## config.mk

```make
export PLATFORM = ihp-sg13g2
export DESIGN_NAME = arm_decode_issue
export DESIGN_NICKNAME = d
export VERILOG_FILES = /design/src/rtl/arm_core_pkg.sv /design/src/rtl/arm_field_decode.sv /design/src/rtl/arm_decode_issue.sv
export SDC_FILE = /design/constraint.sdc
export NUM_CORES = 1
export LEC_CHECK = 0
export BUFFER_PORTS_ARGS = -buffer_cell sg13g2_buf_2
export CAP_MARGIN = 25
export CORE_ASPECT_RATIO = 2
export CORE_UTILIZATION = 48
export DETAILED_ROUTE_END_ITERATION = 10
export GPL_TIMING_DRIVEN = 1
export PLACE_DENSITY = 0.78
export SLEW_MARGIN = 20
export SYNTH_ARGS = -nofsm -noshare
export SYNTH_HDL_FRONTEND = slang
export SYNTH_HIERARCHICAL = 1
export SYNTH_SLANG_ARGS = --single-unit
```

## constraint.sdc

```tcl
create_clock -name clk -period 1 [get_ports clk]
set_input_delay 0.2 -clock clk [delete_from_list [all_inputs] [get_ports clk]]
set_output_delay 0.2 -clock clk [all_outputs]
set_load 0.005 [all_outputs]
```

## src/rtl/arm_core_pkg.sv

```systemverilog
// Shared types and constants for the ARM core decode/issue slice.
package arm_core_pkg;

    localparam logic [31:0] NOP_INSTR_DEFAULT = 32'hE1A00000;

    localparam logic [3:0] OP_TST = 4'b1000;
    localparam logic [3:0] OP_CMN = 4'b1011;
    localparam logic [3:0] OP_MOV = 4'b1101;
    localparam logic [3:0] OP_MVN = 4'b1111;
    localparam logic [3:0] PC_REG = 4'd15;

    typedef enum logic [1:0] {
        CLS_DP  = 2'b00,
        CLS_LS  = 2'b01,
        CLS_BR  = 2'b10,
        CLS_UND = 2'b11
    } instr_class_e;

    typedef enum logic [1:0] {
        ST_EMPTY,
        ST_READ,
        ST_WAIT,
        ST_ISSUE
    } issue_state_e;

    typedef struct packed {
        instr_class_e cls;
        logic [3:0]   src1;
        logic [3:0]   src2;
        logic [3:0]   src3;
        logic [3:0]   dest;
        logic         rd1;
        logic         rd2;
        logic         rd3;
        logic         rd4;
        logic         wb;
    } decode_t;

endpackage

```

## src/rtl/arm_field_decode.sv

```systemverilog
// Combinational field decode: instruction word to class, register addresses,
// read enables and write-back flag.
module arm_field_decode
    import arm_core_pkg::*;
(
    input  logic [31:0] instr,
    output decode_t     dec
);

    logic       is_dp;
    logic       is_ls;
    logic       is_br;
    logic [3:0] opcode;
    logic       mov_like;
    logic       test_like;
    logic       unused_bits;

    assign opcode      = instr[24:21];
    assign unused_bits = &{1'b0, instr[31:28], instr[7:5]};

    always_comb begin
        is_dp = 1'b0;
        is_ls = 1'b0;
        is_br = 1'b0;
        unique case (instr[27:25])
            3'b000, 3'b001: is_dp = 1'b1;
            3'b010, 3'b011: is_ls = 1'b1;
            3'b101:         is_br = 1'b1;
            default:        ;
        endcase
    end

    assign mov_like  = (opcode == OP_MOV) || (opcode == OP_MVN);
    assign test_like = (opcode >= OP_TST) && (opcode <= OP_CMN);

    always_comb begin
        dec      = '0;
        dec.cls  = is_dp ? CLS_DP : is_ls ? CLS_LS : is_br ? CLS_BR : CLS_UND;
        dec.src1 = instr[19:16];
        dec.src2 = instr[3:0];
        dec.src3 = instr[11:8];
        dec.dest = is_br ? PC_REG : instr[15:12];
        dec.rd1  = (is_dp && !mov_like) || is_ls;
        dec.rd2  = (is_dp && !instr[25]) || (is_ls && instr[25]);
        dec.rd3  = is_dp && !instr[25] && instr[4];
        dec.rd4  = is_ls && !instr[20];
        dec.wb   = (is_dp && !test_like) || (is_ls && instr[20]) || is_br;
    end

endmodule

```

## src/rtl/arm_decode_issue.sv

```systemverilog
// Decode-and-issue stage: holds one instruction, waits on register-file
// busy bits, claims the destination and hands off to execute.
module arm_decode_issue
    import arm_core_pkg::*;
#(
    parameter logic [31:0] NOP_INSTR = NOP_INSTR_DEFAULT
) (
    input  logic        clk,
    input  logic        rst_n,
    input  logic        if_valid,
    output logic        if_ready,
    input  logic [31:0] if_instr,
    input  logic [31:0] if_pc,
    input  logic        flush,
    output logic        read_1,
    output logic        read_2,
    output logic        read_3,
    output logic        read_4,
    output logic [3:0]  src1_add,
    output logic [3:0]  src2_add,
    output logic [3:0]  src3_add,
    output logic [3:0]  dest_add,
    output logic        set_write_bit,
    input  logic        stall,
    input  logic [31:0] out_src1,
    input  logic [31:0] out_src2,
    input  logic [31:0] out_src3,
    input  logic [31:0] out_src4,
    output logic        ex_valid,
    input  logic        ex_ready,
    output logic [31:0] ex_instr,
    output logic [31:0] ex_pc,
    output logic [1:0]  ex_class,
    output logic [31:0] ex_op1,
    output logic [31:0] ex_op2,
    output logic [31:0] ex_op3,
    output logic [31:0] ex_op4,
    output logic        ex_wb
);

    issue_state_e state, state_nxt;
    decode_t      dec_in, dec_q;
    logic [31:0]  instr_q, pc_q;
    logic         in_read;
    logic         accept;
    logic         operands_ok;

    arm_field_decode u_decode (
        .instr (if_instr),
        .dec   (dec_in)
    );

    always_ff @(posedge clk) begin
        if (!rst_n) state <= ST_EMPTY;
        else        state <= state_nxt;
    end

    always_comb begin
        state_nxt = state;
        unique case (state)
            ST_EMPTY: if (if_valid) state_nxt = ST_READ;
            ST_READ,
            ST_WAIT:  state_nxt = stall ? ST_WAIT : ST_ISSUE;
            ST_ISSUE: if (ex_ready) state_nxt = if_valid ? ST_READ : ST_EMPTY;
            default:  state_nxt = ST_EMPTY;
        endcase
        if (flush) state_nxt = ST_EMPTY;
    end

    always_comb begin
        in_read       = (state == ST_READ) || (state == ST_WAIT);
        if_ready      = (state == ST_EMPTY) || ((state == ST_ISSUE) && ex_ready);
        ex_valid      = (state == ST_ISSUE);
        accept        = if_valid && if_ready && !flush && rst_n;
        // Operand latch and destination claim share one condition so the
        // busy bit is set exactly when execute will see the instruction.
        operands_ok   = in_read && !stall && !flush && rst_n;
        set_write_bit = operands_ok && dec_q.wb;
        read_1        = in_read && dec_q.rd1;
        read_2        = in_read && dec_q.rd2;
        read_3        = in_read && dec_q.rd3;
        read_4        = in_read && dec_q.rd4;
    end

    assign src1_add = dec_q.src1;
    assign src2_add = dec_q.src2;
    assign src3_add = dec_q.src3;
    assign dest_add = dec_q.dest;

    always_ff @(posedge clk) begin
        if (!rst_n) begin
            dec_q    <= '0;
            instr_q  <= '0;
            pc_q     <= '0;
            ex_instr <= NOP_INSTR;
            ex_pc    <= '0;
            ex_class <= CLS_UND;
            ex_op1   <= '0;
            ex_op2   <= '0;
            ex_op3   <= '0;
            ex_op4   <= '0;
            ex_wb    <= 1'b0;
        end else begin
            if (accept) begin
                dec_q   <= dec_in;
                instr_q <= if_instr;
                pc_q    <= if_pc;
            end
            if (operands_ok) begin
                ex_instr <= (dec_q.cls == CLS_UND) ? NOP_INSTR : instr_q;
                ex_pc    <= pc_q;
                ex_class <= dec_q.cls;
                ex_op1   <= out_src1;
                ex_op2   <= out_src2;
                ex_op3   <= out_src3;
                ex_op4   <= out_src4;
                ex_wb    <= dec_q.wb;
            end else if (flush) begin
                ex_instr <= NOP_INSTR;
            end
        end
    end

endmodule

```

Word-level counts from Yosys, hierarchy flattened. Cells that the tools add are included.

Logic and storage cells: 92. Register bits after elaboration: 284. Input bits: 198.

Bitwise logic cells: 1. Reductions and logical operators: 41. Equality and inequality tests: 12. Magnitude comparators: 2. Muxes and demuxes: 15.

Operators with widths (number): 32-bit 2-to-1 mux (3); 1-bit logical AND (20); 4-bit == test (second input constant) (2); 2-bit 2-to-1 mux (4); 2-bit OR reduction (4); 1-bit logical OR (7); 2-bit == test (second input constant) (3); 3-bit by 2-bit == test with 1-bit output (second input constant) (2); 1-bit zero test (6); 1-bit 2-to-1 mux (6); 2-bit one-hot mux with 3 select lines (1); 4-bit >= comparator (second input constant) (1); 4-bit <= comparator (second input constant) (1); 4-bit 2-to-1 mux (1); 3-bit by 1-bit == test with 1-bit output (second input constant) (1); 3-bit == test (second input constant) (1); 3-bit zero test (1); 2-bit by 1-bit == test with 1-bit output (second input constant) (1); 2-bit zero test (1); 2-bit by 1-bit != test with 1-bit output (second input constant) (1); 2-bit != test (second input constant) (1); 2-bit AND reduction (1); 2-bit nonzero test (1); 1-bit NOT (1).

Logic depth before layout (Yosys ltp). Gate-level depths: netlist of run 1.

Depth in word-level cells: 6. Mapped depth: 9. Mapped depth without buffers: 5.

Cells and area by module. Netlist of run 1, hierarchy kept.

By module, submodules not included: arm_decode_issue (instances 1, seq. area each 13912.8 µm², cells an instance 1274, area an instance 23946.4 µm²); arm_field_decode (instances 1, seq. area each 0.0 µm², cells an instance 32, area an instance 266.7 µm²).

Worst setup path before layout of run 1. No wires, ideal clock.

Path type: flip-flop to flip-flop. Start point: register state[1]. End point: register ex_op1[0]. Path slack: -115 ps. Clock period less this slack: 1115 ps. Stages on the path, launching flop included: 8. Arrival time: 987 ps. Buffers on the path: 3. Path through: dfrbpq_1 > xor2_1 > and4_1 > buf_8 > buf_16 > buf_16 > nand2_2 > a21oi_2.

Word-level cells in the longest chain between the ends: 5.

RTL lines: start: declaration (line arm_decode_issue.sv:41) `issue_state_e state, state_nxt;`; start signal: assignment (line arm_decode_issue.sv:55) `else state <= state_nxt;`; 2-bit by 1-bit == test with 1-bit output or 2-bit == test (tied branches) (line arm_decode_issue.sv:71) `in_read = (state == ST_READ) || (state == ST_WAIT);`; 1-bit logical OR * (line arm_decode_issue.sv:71); 1-bit logical AND * (3 in a row) (line arm_decode_issue.sv:77) `operands_ok = in_read && !stall && !flush && rst_n;`; end signal: assignment (line arm_decode_issue.sv:113) `ex_op1 <= out_src1;`; end: declaration (line arm_decode_issue.sv:34) `output logic [31:0] ex_op1,`.

Mark *: on every way between the ends. The rest lies on a longest branch, timed or not. A chain may end at the register's enable or synchronous reset.

Final worst setup path of run 1.
Start point: register state[1]. End point: register ex_op4[11].

Word-level cells in the longest chain between the ends: 5.

RTL lines: 2-bit by 1-bit == test with 1-bit output or 2-bit == test (tied branches) (line arm_decode_issue.sv:71); 1-bit logical OR * (line arm_decode_issue.sv:71); 1-bit logical AND * (3 in a row) (line arm_decode_issue.sv:77); end signal: assignment (line arm_decode_issue.sv:116) `ex_op4 <= out_src4;`; end: declaration (line arm_decode_issue.sv:37) `output logic [31:0] ex_op4,`.

Marks and branches as above.

==> impl_metrics.py, run 1 <==
metrics = {
    "outcome": {
        "run_status": "complete, but fails checks",
        "failed_checks": "setup timing",
    },
    "placement": {
        "dp_cells": 2085,
        "dpl.hpwl_microns": 48880,
        "numPortBuffers": 415,
        "finalWeightedCongestion": 0.5665,
    },
    "cells_and_area": {
        "areaGrowthSynthToFinish_pct": 57.88,
        "stdcell_count": 2189,
        "antenna_cells_inserted": 0,
        "finish.utilization": 0.7692,
        "post_route_cells_drive_above_1_share": 0.5381,
        "final_net_count": 2384,
        "layout.filler_cells": 1704,
    },
    "die": {
        "floorplan.core_area_sq_um": 49700,
        "die_area_sq_um": 68350,
        "initial_utilization": 0.4872,
        "die_w_microns": 193.8,
        "number_of_rows_created_at_floorplan": 83,
        "dieHeight_microns": 352.6,
        "well_tap_count": 0,
        "io_pins": 416,
    },
    "worst_setup_path": {
        "r2r.worst_path.cells": 9,
        "start_kind": "register",
        "timing.critical_path.required_ns": 1.15,
        "timing.reg2reg.setup_slack_ns": -0.26,
        "timing.critical_path.fanout_max": 8,
        "worst_ep_arrival_time_ns": 1.41,
        "crit_path_kind": "reg -> reg",
        "endpoint_kind": "register",
    },
    "route": {
        "average_vias_per_placed_instance": 5.571,
        "remaining_drc_errors": 0,
        "drt_wl_total_microns": 70250,
        "drt_first_iter_violations": 932,
        "metal3_wirelength_microns": 28390,
        "vias": 12195,
        "dr_wl_metal4_microns": 2854,
        "avgRoutedWirePerCell_microns": 32.09,
        "route.antenna.remaining_nets": 0,
        "drt-metal2-wl_microns": 38770,
        "drt_pass_1_iters": 5,
    },
    "sta": {
        "part_of_the_cycle_the_worst_path_needs": 1.261,
        "report.final.hold_viol_count": 0,
        "post_route_worst_setup_slack_ns": -0.2610,
        "drv_fanout": 0,
        "finalCriticalPeriod_ns": 1.261,
        "timing.slew.headroom": 0.8981,
        "number_of_endpoints_failing_setup_at_the_final_stage": 289,
        "tightestPinTransition_ns": 0.2556,
        "setup_repair_after_global_routing_missed_its_margin": "true",
        "timing.final.max_slew_violations": 0,
        "clock-skew-final_ns": 0.01281,
        "max_clock_freq_mhz": 793.0,
    },
    "yosys": {
        "synthDominantAreaCellType": "sg13g2_dfrbpq_1",
        "synth_area_sq_um": 24210,
        "seq_area_frac_synth": 0.5746,
        "synth.distinct_cells": 28,
        "syn-instance-count": 1306,
        "postSynthRegisterBits": 284,
        "synthesis.area_per_instance_sq_um": 18.54,
        "synth_top_area_frac": 0.5746,
        "yosys.cell_count.top_type": "sg13g2_nand2_1",
        "post_synth_most_frequent_cells": "sg13g2_nand2_1, sg13g2_dfrbpq_1, sg13g2_nand2_2",
        "synth_top_flop_cell": "sg13g2_dfrbpq_1",
        "synth_warnings": 4,
        "netlist_top_cells_area": "sg13g2_dfrbpq_1, sg13g2_nand2_1, sg13g2_nand2_2, sg13g2_a21oi_2, sg13g2_o21ai_1",
    },
    "flow_run": {
        "cap_violations": 0,
    },
    "global_routing": {
        "grt_pass1_wl_microns": 98190,
        "globalRouteOverflowTotal": 0,
        "globalRouteTotalUtil": 0.1286,
        "metal2_grt_util": 0.3404,
        "grt_busiest_layer": "Metal2",
        "initial_antenna_violation_count": 0,
        "pin_count_of_the_biggest_net_entering_global_routing": 9,
        "grt_pass1_vias": 12260,
        "gr-usage-metal4": 0.005083,
        "globalRoutemetal3Util": 0.1835,
    },
    "cts": {
        "worstSkewPairLatency_ns": 0.28,
        "holdBufCountCts": 0,
        "cts.reportedPaths.clkPinSlew_ns": 0.03,
        "htree_levels": 3,
        "cts_inserted_buffers": 45,
        "tritoncts": "done",
        "cts-root-buf": "sg13g2_buf_16",
        "cts_sink_cnt": 284,
        "cts-root-to-sink-buffers": 3,
    },
    "power": {
        "report.power.total_mw": 28.31,
        "worst_ir_drop_vdd_uv": 16620,
        "power.static_leakage_nw": 1172,
        "power.density_cell_area_nw_per_um2": 740.5,
    },
    "min_path": {
        "whs_path_depth": 3,
        "min_path_type": "in -> reg",
    },
}
==> cell type report <==
class                           count  area (sq um)  share of cell area
Clock buffer                       49          2223             0.05814
Tie cell                          284          2061             0.05392
Sequential cell                   284         13920              0.3640
Timing Repair Buffer              681         10670              0.2790
Clock inverter                      1         10.89           0.0002848
Inverter                            8         54.43            0.001424
Multi-Input combinational cell    882          9297              0.2432
==> worst paths after layout <==
path,from,to
worst min register to register,pc_q[5]$_SDFFE_PN0P_,ex_pc[5]$_SDFFE_PN0P_
worst max register to register,state[1]$_SDFFE_PP0P_,ex_op4[11]$_SDFFE_PN0P_
worst min-delay path,if_pc[2],pc_q[2]$_SDFFE_PN0P_
worst max-delay path,state[1]$_SDFFE_PP0P_,ex_op4[11]$_SDFFE_PN0P_
==> registers in the layout (all words and copies together) (netlist names) <==
| name | count |
|---|---|
| src2_add | 4 |
| ex_class | 2 |
| dest_add | 4 |
| ex_instr | 32 |
| pc_q | 32 |
| ex_op1 | 32 |
| state | 2 |
| dec_q | 7 |
| ex_op2 | 32 |
| src1_add | 4 |
| ex_wb | 1 |
| ex_op4 | 32 |
| ex_pc | 32 |
| src3_add | 4 |
| ex_op3 | 32 |
| instr_q | 32 |
==> repair_timing <==
item / CTS / global route
setup buffers: 46 / 11
endpoints found under the setup margin: 289 / 290
gates resized for setup: 442 / 100
pin swaps: 156 / 63
==> routing by layer <==
metal | vias up | part of all wire
Metal5 | - | 0.0033
Metal3 | 432 | 0.40
Metal4 | 14 | 0.041
Metal2 | 5761 | 0.55
Metal1 | 5988 | -
==> worst max-delay path: stages (launching register included) <==
cell and delay, ns:
sg13g2_dfrbpq_2 0.18, sg13g2_xor2_1 0.13, sg13g2_and4_1 0.20, sg13g2_buf_2 0.12, sg13g2_buf_16 0.09, sg13g2_buf_1 0.11
sg13g2_buf_16 0.10, sg13g2_buf_16 0.07, sg13g2_nand2_2 0.07, sg13g2_a21oi_2 0.07
==> per-stage QoR <==
step                cell area, sq um  setup WS (ns)  hold WS, ns  TNS (ns)
global placement               30940        -0.1920       0.2762    -26.52
finish                         38230        -0.2610      0.09079    -51.48
global route                   38230        -0.3095      0.03647    -65.68
detailed placement             30940        -0.2803       0.2806    -37.62
floorplan                      26300       -0.06367       0.2701    -8.513
CTS                            37500        -0.2594      0.05643    -45.37
==> where the power goes <==
| part | switching (mW) | internal, mW |
|---|---|---|
| registers | 0.105 | 15.7 |
| logic | 0.913 | 0.929 |
| clock network | 3.56 | 7.13 |
==> layout by cell type (no fill, tap or decap) <==
master           count
sg13g2_a22oi_1       1
sg13g2_nand3b_1      1
sg13g2_and4_1        1
sg13g2_nor2_1        2
sg13g2_nand2_1     151
sg13g2_inv_4         2
sg13g2_buf_2       439
sg13g2_nor4_1        1
sg13g2_buf_1        75
sg13g2_a21oi_2     153
sg13g2_nand2b_1      5
sg13g2_nand3_1      57
sg13g2_dfrbpq_1    282
sg13g2_a21oi_1      35
sg13g2_xor2_1        2
sg13g2_tiehi       284
sg13g2_and2_1        7
sg13g2_o21ai_1      96
sg13g2_inv_1         4
sg13g2_or2_1         1
sg13g2_nand2_2     352
sg13g2_dfrbpq_2      2
sg13g2_nor3_2       10
sg13g2_nor2_2        1
sg13g2_nand4_1       2
sg13g2_nor3_1        4
sg13g2_buf_4        12
sg13g2_buf_8        49
sg13g2_buf_16      155
sg13g2_inv_2         3
==> cell families (layout without fill, tap and decap cells) <==
| family | Yosys count | in the layout | synth area share |
|---|---|---|---|
| AO/OA/AOI/OAI | 285 | 285 | 0.1296 |
| XOR/XNOR | 2 | 2 | 0.001199 |
| buffers and inverters | 139 | 739 | 0.08475 |
| flip-flops | 284 | 284 | 0.5746 |
| other | 1 | 284 | 0.0002997 |
| AND/OR/NAND/NOR | 595 | 595 | 0.2096 |
Note: power is estimated with default switching activity, not from simulation.
==> run 2, diff against run 1 <==
Settings changed: CORE_UTILIZATION 48 to 47, PLACE_DENSITY 0.78 to 0.79, SYNTH_HIERARCHICAL 1 to not set.
==> impl_metrics.py, run 2 <==
metrics = {
    "outcome": {
        "run_status": "complete, but fails checks",
        "failed_checks": "setup timing",
    },
    "route": {
        "dr_wl_metal4_microns": 4380,
        "remaining_drc_errors": 0,
        "drt-metal2-wl_microns": 31570,
        "metal3_wirelength_microns": 25560,
        "average_vias_per_placed_instance": 5.647,
        "drt_first_iter_violations": 991,
        "avgRoutedWirePerCell_microns": 29.68,
        "route.antenna.remaining_nets": 0,
        "vias": 11723,
        "drt_pass_1_iters": 5,
        "drt_wl_total_microns": 61610,
    },
    "cells_and_area": {
        "most_frequent_standard_cell_in_the_layout_excluding_fill_and_tap_cells": "sg13g2_buf_2",
        "final_net_count": 2269,
        "antenna_cells_inserted": 0,
        "seq_area_sq_um": 13280,
        "finish.utilization": 0.7349,
        "layout.filler_cells": 1745,
        "post_route_cells_drive_above_1_share": 0.3064,
        "layout.cells.most_common_list": "sg13g2_buf_2, sg13g2_tiehi, sg13g2_dfrbpq_1",
        "area_of_combinational_cells_with_multiple_inputs_sq_um": 5957,
        "areaGrowthSynthToFinish_pct": 54.42,
    },
    "yosys": {
        "share_of_synthesized_area_spent_on_multiplexers": 0.0008524,
        "synth_area_sq_um": 21280,
        "synth-compound-area-share": 0.1181,
        "synth_top_area_frac": 0.6237,
        "synth_xor_area_frac": 0.001364,
        "netlist_top_cells_area": "sg13g2_dfrbpq_1, sg13g2_o21ai_1, sg13g2_nand3_1, sg13g2_nand2_1, sg13g2_inv_1",
        "synthDominantAreaCellType": "sg13g2_dfrbpq_1",
        "synth-simple-area-share": 0.1564,
        "synthesis.area_per_instance_sq_um": 17.30,
        "postSynthRegisterBits": 271,
        "seq_area_frac_synth": 0.6237,
        "post_synth_most_frequent_cells": "sg13g2_dfrbpq_1, sg13g2_o21ai_1, sg13g2_nand3_1",
        "synth.distinct_cells": 25,
        "synth_warnings": 1,
        "syn-instance-count": 1230,
        "yosys.cell_count.top_type": "sg13g2_dfrbpq_1",
        "synth_comb_area_leader": "simple AND/OR/NAND/NOR gates",
        "synth_top_flop_cell": "sg13g2_dfrbpq_1",
    },
    "sta": {
        "timing.slew.headroom": 0.9175,
        "timing.final.max_slew_violations": 0,
        "fin_hold_ws_ns": 0.09562,
        "drv_fanout": 0,
        "number_of_endpoints_failing_setup_at_the_final_stage": 275,
        "finalCriticalPeriod_ns": 1.230,
        "tns_setup_ns": -37.26,
        "max_clock_freq_mhz": 812.8,
        "clock-skew-final_ns": 0.008042,
        "report.final.hold_viol_count": 0,
        "setup_repair_after_global_routing_missed_its_margin": "true",
        "post_route_worst_setup_slack_ns": -0.2303,
        "tightestPinTransition_ns": 0.2068,
        "part_of_the_cycle_the_worst_path_needs": 1.230,
    },
    "placement": {
        "dpl.hpwl_microns": 42120,
        "numPortBuffers": 415,
        "finalWeightedCongestion": 0.5790,
    },
    "power": {
        "worst_ir_drop_vdd_uv": 22730,
        "power.density_cell_area_nw_per_um2": 824.3,
        "swShare": 0.1582,
        "net-switching-power_mw": 4.286,
        "power.static_leakage_nw": 1066,
        "clockPowerShare": 0.389,
        "intPower_mw": 22.81,
        "pwr-share-comb": 0.053,
        "power_frac_seq": 0.557,
    },
    "die": {
        "die_w_microns": 185.5,
        "die_area_sq_um": 62310,
        "io_pins": 416,
        "dieHeight_microns": 336.0,
        "number_of_rows_created_at_floorplan": 79,
        "floorplan.core_area_sq_um": 44720,
        "well_tap_count": 0,
        "initial_utilization": 0.4759,
    },
    "worst_setup_path": {
        "worst_r2r_startpoint": "state[0]$_SDFFE_PP0P_",
        "timing.reg2reg.setup_slack_ns": -0.23,
        "start_kind": "register",
        "r2r.worst_path.cells": 8,
        "crit-reg2reg-capture": "ex_op1[10]$_SDFFE_PN0P_",
        "timing.critical_path.fanout_max": 8,
        "crit_path_kind": "reg -> reg",
        "endpoint_kind": "register",
        "worst_ep_arrival_time_ns": 1.35,
        "timing.critical_path.required_ns": 1.12,
    },
    "min_path": {
        "whs_path_depth": 3,
        "min_path_type": "in -> reg",
        "worst_hold_path.endpoint": "src1_add[1]$_SDFFE_PN0P_",
        "worst_hold_startpoint": "if_instr[17]",
    },
    "cts": {
        "cts-root-buf": "sg13g2_buf_16",
        "cts_sink_cnt": 271,
        "tritoncts": "done",
        "worstSkewPairLatency_ns": 0.27,
        "cts_inserted_buffers": 43,
        "cts-root-to-sink-buffers": 3,
        "cts.reportedPaths.clkPinSlew_ns": 0.03,
        "htree_levels": 3,
    },
    "global_routing": {
        "pin_count_of_the_biggest_net_entering_global_routing": 9,
        "grt_pass1_vias": 11253,
        "globalRouteOverflowTotal": 0,
        "grt_pass1_wl_microns": 85720,
        "globalRouteTotalUtil": 0.1223,
        "initial_antenna_violation_count": 0,
    },
    "flow_run": {
        "cap_violations": 0,
    },
}
==> run 2: cell types whose count changed after synthesis, sizes merged, moves of 2 or more <==
| cell | delta |
|---|---|
| o21ai | +147 |
| nand3 | +161 |
| a221oi | +2 |
| nand2 | -359 |
| inv | +163 |
| a21oi | -157 |
| buf | -17 |
| dfrbpq | -13 |
| nand2b | -5 |
==> run 2: worst max-delay path by stage <==
| stage | start | end | slack (ns) | cells past startpoint |
|---|---|---|---|---|
| 6_report | state[0]$_SDFFE_PP0P_ | ex_op1[10]$_SDFFE_PN0P_ | -0.23 | 8 |
| 5_1_grt | state[0]$_SDFFE_PP0P_ | ex_op1[10]$_SDFFE_PN0P_ | -0.32 | 8 |
| 4_1_cts | state[1]$_SDFFE_PP0P_ | ex_op1[21]$_SDFFE_PN0P_ | -0.21 | 8 |
| 3_5_place_dp | flush | ex_op3[23]$_SDFFE_PN0P_ | -0.19 | 9 |
| 3_3_place_gp | flush | ex_instr[2]$_SDFFE_PN0P_ | -0.16 | 8 |
| 2_1_floorplan | flush | dest_add[0]$_SDFFE_PN0P_ | -0.01 | 7 |
==> run 2: routing by layer <==
layer	track usage	share of wire
Metal2	0.3103	0.51
Metal3	0.1788	0.41
Metal4	0.01341	0.071
Metal5	0	0.0016
==> run 2: repair_timing <==
item / in CTS / in global routing
setup endpoints to repair: 266 / 277
resized for setup: 166 / 35
pin swaps: 140 / 43
hold buffers: 0 / 0
cloned: 0 / 0
setup buffers: 20 / 10
==> run 2: final cells by class <==
cell class	count	share of cell area
Sequential cell	271	0.4040
Multi-Input combinational cell	673	0.1812
Clock inverter	1	0.0001656
Clock buffer	49	0.06762
Tie cell	271	0.05984
Timing Repair Buffer	640	0.2587
Inverter	171	0.02837
==> run 2: cell families after synthesis <==
logic type,after synthesis
other cells,1
xor+xnor,2
flops,271
mux,1
simple gates,394
buf+inv,285
compound gates,276
==> run 2: power groups by stage <==
stage | clock (mW) | sequential, mW | combinational (mW)
detailed placement | 0 | 15.2 | 1.18
finish | 10.5 | 15.1 | 1.45
floorplan | 0 | 15.2 | 0.514
global placement | 0 | 15.2 | 1.15
global route | 11.0 | 15.1 | 1.57
CTS | 10.5 | 15.1 | 1.33
==> run 2: stage by stage <==
stage	std cells	total power, mW	worst slack [ns]	instance area [sq um]
floorplan	1500	15.69	-0.01223	23250
global placement	2003	16.35	-0.1619	28270
detailed placement	2003	16.38	-0.1900	28270
CTS	2069	26.95	-0.2148	32500
global route	2076	27.67	-0.3248	32870
finish	2076	27.09	-0.2303	32870
==> run 2: critical path, cell delays in order (launching register included) <==
cell and delay [ns]:
sg13g2_dfrbpq_2 0.19, sg13g2_xor2_1 0.11, sg13g2_buf_1 0.10, sg13g2_nand4_1 0.14, sg13g2_buf_4 0.15, sg13g2_buf_16 0.10
sg13g2_buf_16 0.09, sg13g2_buf_16 0.07, sg13g2_o21ai_1 0.14
==> run 3, diff against run 2 <==
Settings changed: CORE_MARGIN set to 20, PLACE_DENSITY 0.79 to 0.81.
==> impl_metrics.py, run 3 (synthesis results as in run 2) <==
metrics = {
    "outcome": {
        "run_status": "complete, but fails checks",
        "failed_checks": "setup timing",
    },
    "cells_and_area": {
        "finish.utilization": 0.7748,
        "areaGrowthSynthToFinish_pct": 61.24,
        "seq_area_sq_um": 13280,
        "area_of_combinational_cells_with_multiple_inputs_sq_um": 5966,
        "layout.filler_cells": 1495,
        "final_net_count": 2309,
        "antenna_cells_inserted": 0,
        "final_area_sq_um": 34320,
        "layout.cells.most_common_list": "sg13g2_buf_2, sg13g2_tiehi, sg13g2_dfrbpq_1",
        "most_frequent_standard_cell_in_the_layout_excluding_fill_and_tap_cells": "sg13g2_buf_2",
        "stdcell_count": 2116,
        "post_route_cells_drive_above_1_share": 0.3157,
    },
    "route": {
        "avgRoutedWirePerCell_microns": 35.63,
        "metal3_wirelength_microns": 28330,
        "dr_wl_metal4_microns": 8656,
        "vias": 12966,
        "drt_wl_total_microns": 75400,
        "remaining_drc_errors": 0,
        "average_vias_per_placed_instance": 6.128,
        "drt_first_iter_violations": 1301,
        "drt_pass_1_iters": 5,
        "drt-metal2-wl_microns": 38280,
        "route.antenna.remaining_nets": 0,
    },
    "cts": {
        "holdBufCountCts": 0,
        "cts_sink_cnt": 271,
        "worstSkewPairLatency_ns": 0.27,
        "cts.reportedPaths.clkPinSlew_ns": 0.03,
        "tritoncts": "done",
        "cts_inserted_buffers": 43,
        "cts-root-buf": "sg13g2_buf_16",
        "htree_levels": 3,
        "cts-root-to-sink-buffers": 3,
    },
    "worst_setup_path": {
        "timing.critical_path.fanout_max": 7,
        "worst_r2r_startpoint": "state[0]$_SDFFE_PP0P_",
        "crit-reg2reg-capture": "ex_op3[5]$_SDFFE_PN0P_",
        "crit_path_kind": "reg -> reg",
        "timing.critical_path.mode_cell": "sg13g2_buf_16",
        "endpoint_kind": "register",
        "start_kind": "register",
        "path_cells": "xor2_1, nand4_1, buf_8, buf_16, buf_16, buf_16, buf_8, o21ai_1",
        "critical_path.slowest_cell": "sg13g2_dfrbpq_2",
        "r2r.worst_path.cells": 8,
        "timing.critical_path.required_ns": 1.10,
        "timing.reg2reg.setup_slack_ns": -0.32,
        "worst_ep_arrival_time_ns": 1.42,
        "max_stage_delay_ns": 0.18,
        "crit_path_end": "ex_op3[5]$_SDFFE_PN0P_",
        "critical_path.startpoint": "state[0]$_SDFFE_PP0P_",
    },
    "sta": {
        "post_route_worst_setup_slack_ns": -0.3185,
        "number_of_endpoints_failing_setup_at_the_final_stage": 275,
        "setup_repair_after_global_routing_missed_its_margin": "true",
        "finalCriticalPeriod_ns": 1.319,
        "drv_fanout": 0,
        "clock-skew-final_ns": 0.009943,
        "timing.slew.headroom": 0.9064,
        "report.final.hold_viol_count": 0,
        "max_clock_freq_mhz": 758.4,
        "tightestPinTransition_ns": 0.2347,
        "part_of_the_cycle_the_worst_path_needs": 1.319,
        "timing.final.max_slew_violations": 0,
    },
    "die": {
        "io_pins": 416,
        "well_tap_count": 0,
        "number_of_rows_created_at_floorplan": 78,
        "floorplan.core_area_sq_um": 44300,
        "initial_utilization": 0.4805,
        "die_w_microns": 190.5,
        "dieHeight_microns": 341.0,
        "die_area_sq_um": 64940,
    },
    "min_path": {
        "min_path_type": "in -> reg",
    },
    "global_routing": {
        "pin_count_of_the_biggest_net_entering_global_routing": 9,
        "globalRouteTotalUtil": 0.1381,
        "initial_antenna_violation_count": 0,
        "globalRouteOverflowTotal": 0,
        "grt_pass1_wl_microns": 98320,
        "grt_pass1_vias": 11731,
    },
    "placement": {
        "dp_cells": 2019,
        "detailedPlace.worstSlack_ns": -0.3247,
        "finalWeightedCongestion": 0.6158,
        "dpl.hpwl_microns": 44660,
        "placement.cell_area_sq_um": 28470,
        "numPortBuffers": 415,
    },
    "power": {
        "worst_ir_drop_vdd_uv": 10260,
        "power.static_leakage_nw": 1010,
        "power.density_cell_area_nw_per_um2": 800.1,
    },
    "flow_run": {
        "cap_violations": 0,
    },
}
[run 3: worst min path at each step]
stage	start	to	slack, ns	cells after the start
4_1_cts	if_instr[16]	src1_add[0]$_SDFFE_PN0P_	0.06	3
6_report	if_pc[23]	pc_q[23]$_SDFFE_PN0P_	0.1	3
5_1_grt	if_pc[8]	pc_q[8]$_SDFFE_PN0P_	0.05	3
3_3_place_gp	ex_op1[3]$_SDFFE_PN0P_	ex_op1[3]$_SDFFE_PN0P_	0.28	2
3_5_place_dp	ex_op1[3]$_SDFFE_PN0P_	ex_op1[3]$_SDFFE_PN0P_	0.28	2
2_1_floorplan	dest_add[0]$_SDFFE_PN0P_	dest_add[0]$_SDFFE_PN0P_	0.27	2
[run 3: cell type report]
type | instances | share of cell area
clock inverter | 1 | 0.0001586
sequential | 271 | 0.3869
timing repair buffer | 680 | 0.2898
multi-input combinational | 673 | 0.1738
tie | 271 | 0.05731
clock buffer | 49 | 0.06476
inverter | 171 | 0.02717
[run 3: per-stage QoR]
step           setup TNS (ns)  hold WS (ns)  total power [mW]
6_report               -48.39       0.09565             27.46
5_1_grt                -67.43       0.04802             27.92
2_1_floorplan         -0.9090        0.2701             15.69
3_5_place_dp           -33.58        0.2783             16.40
3_3_place_gp           -21.59        0.2751             16.35
4_1_cts                -38.12       0.05713             27.02
[run 3: timing repair]
item                                    CTS  global route
setup buffers                            32            31
gates cloned                              0             0
endpoints found under the setup margin  273           277
pin swaps                               146            50
resized for setup                       206            82
[run 3: per-layer routing]
metal,part of all wire,GRT usage,vias to the layer above
Metal5,0.0017,0,-
Metal4,0.11,0.01426,26
Metal3,0.38,0.1791,980
Metal2,0.51,0.3834,6182
Metal1,-,-,5778
[run 3: worst max-delay path: cells and delay by family, from the launching register on]
family	cells	cell delay [ns]
buffers and inverters	5	0.48
DFF	1	0.18
AOI/OAI and AO/OA	1	0.16
and+or+nand+nor	1	0.17
xor gates and xnor gates	1	0.15
[run 3: power by group]
group,internal [mW],switching [mW]
combinational,0.775,0.850
sequential,15.0,0.111
clock,7.13,3.60
total,22.9,4.56
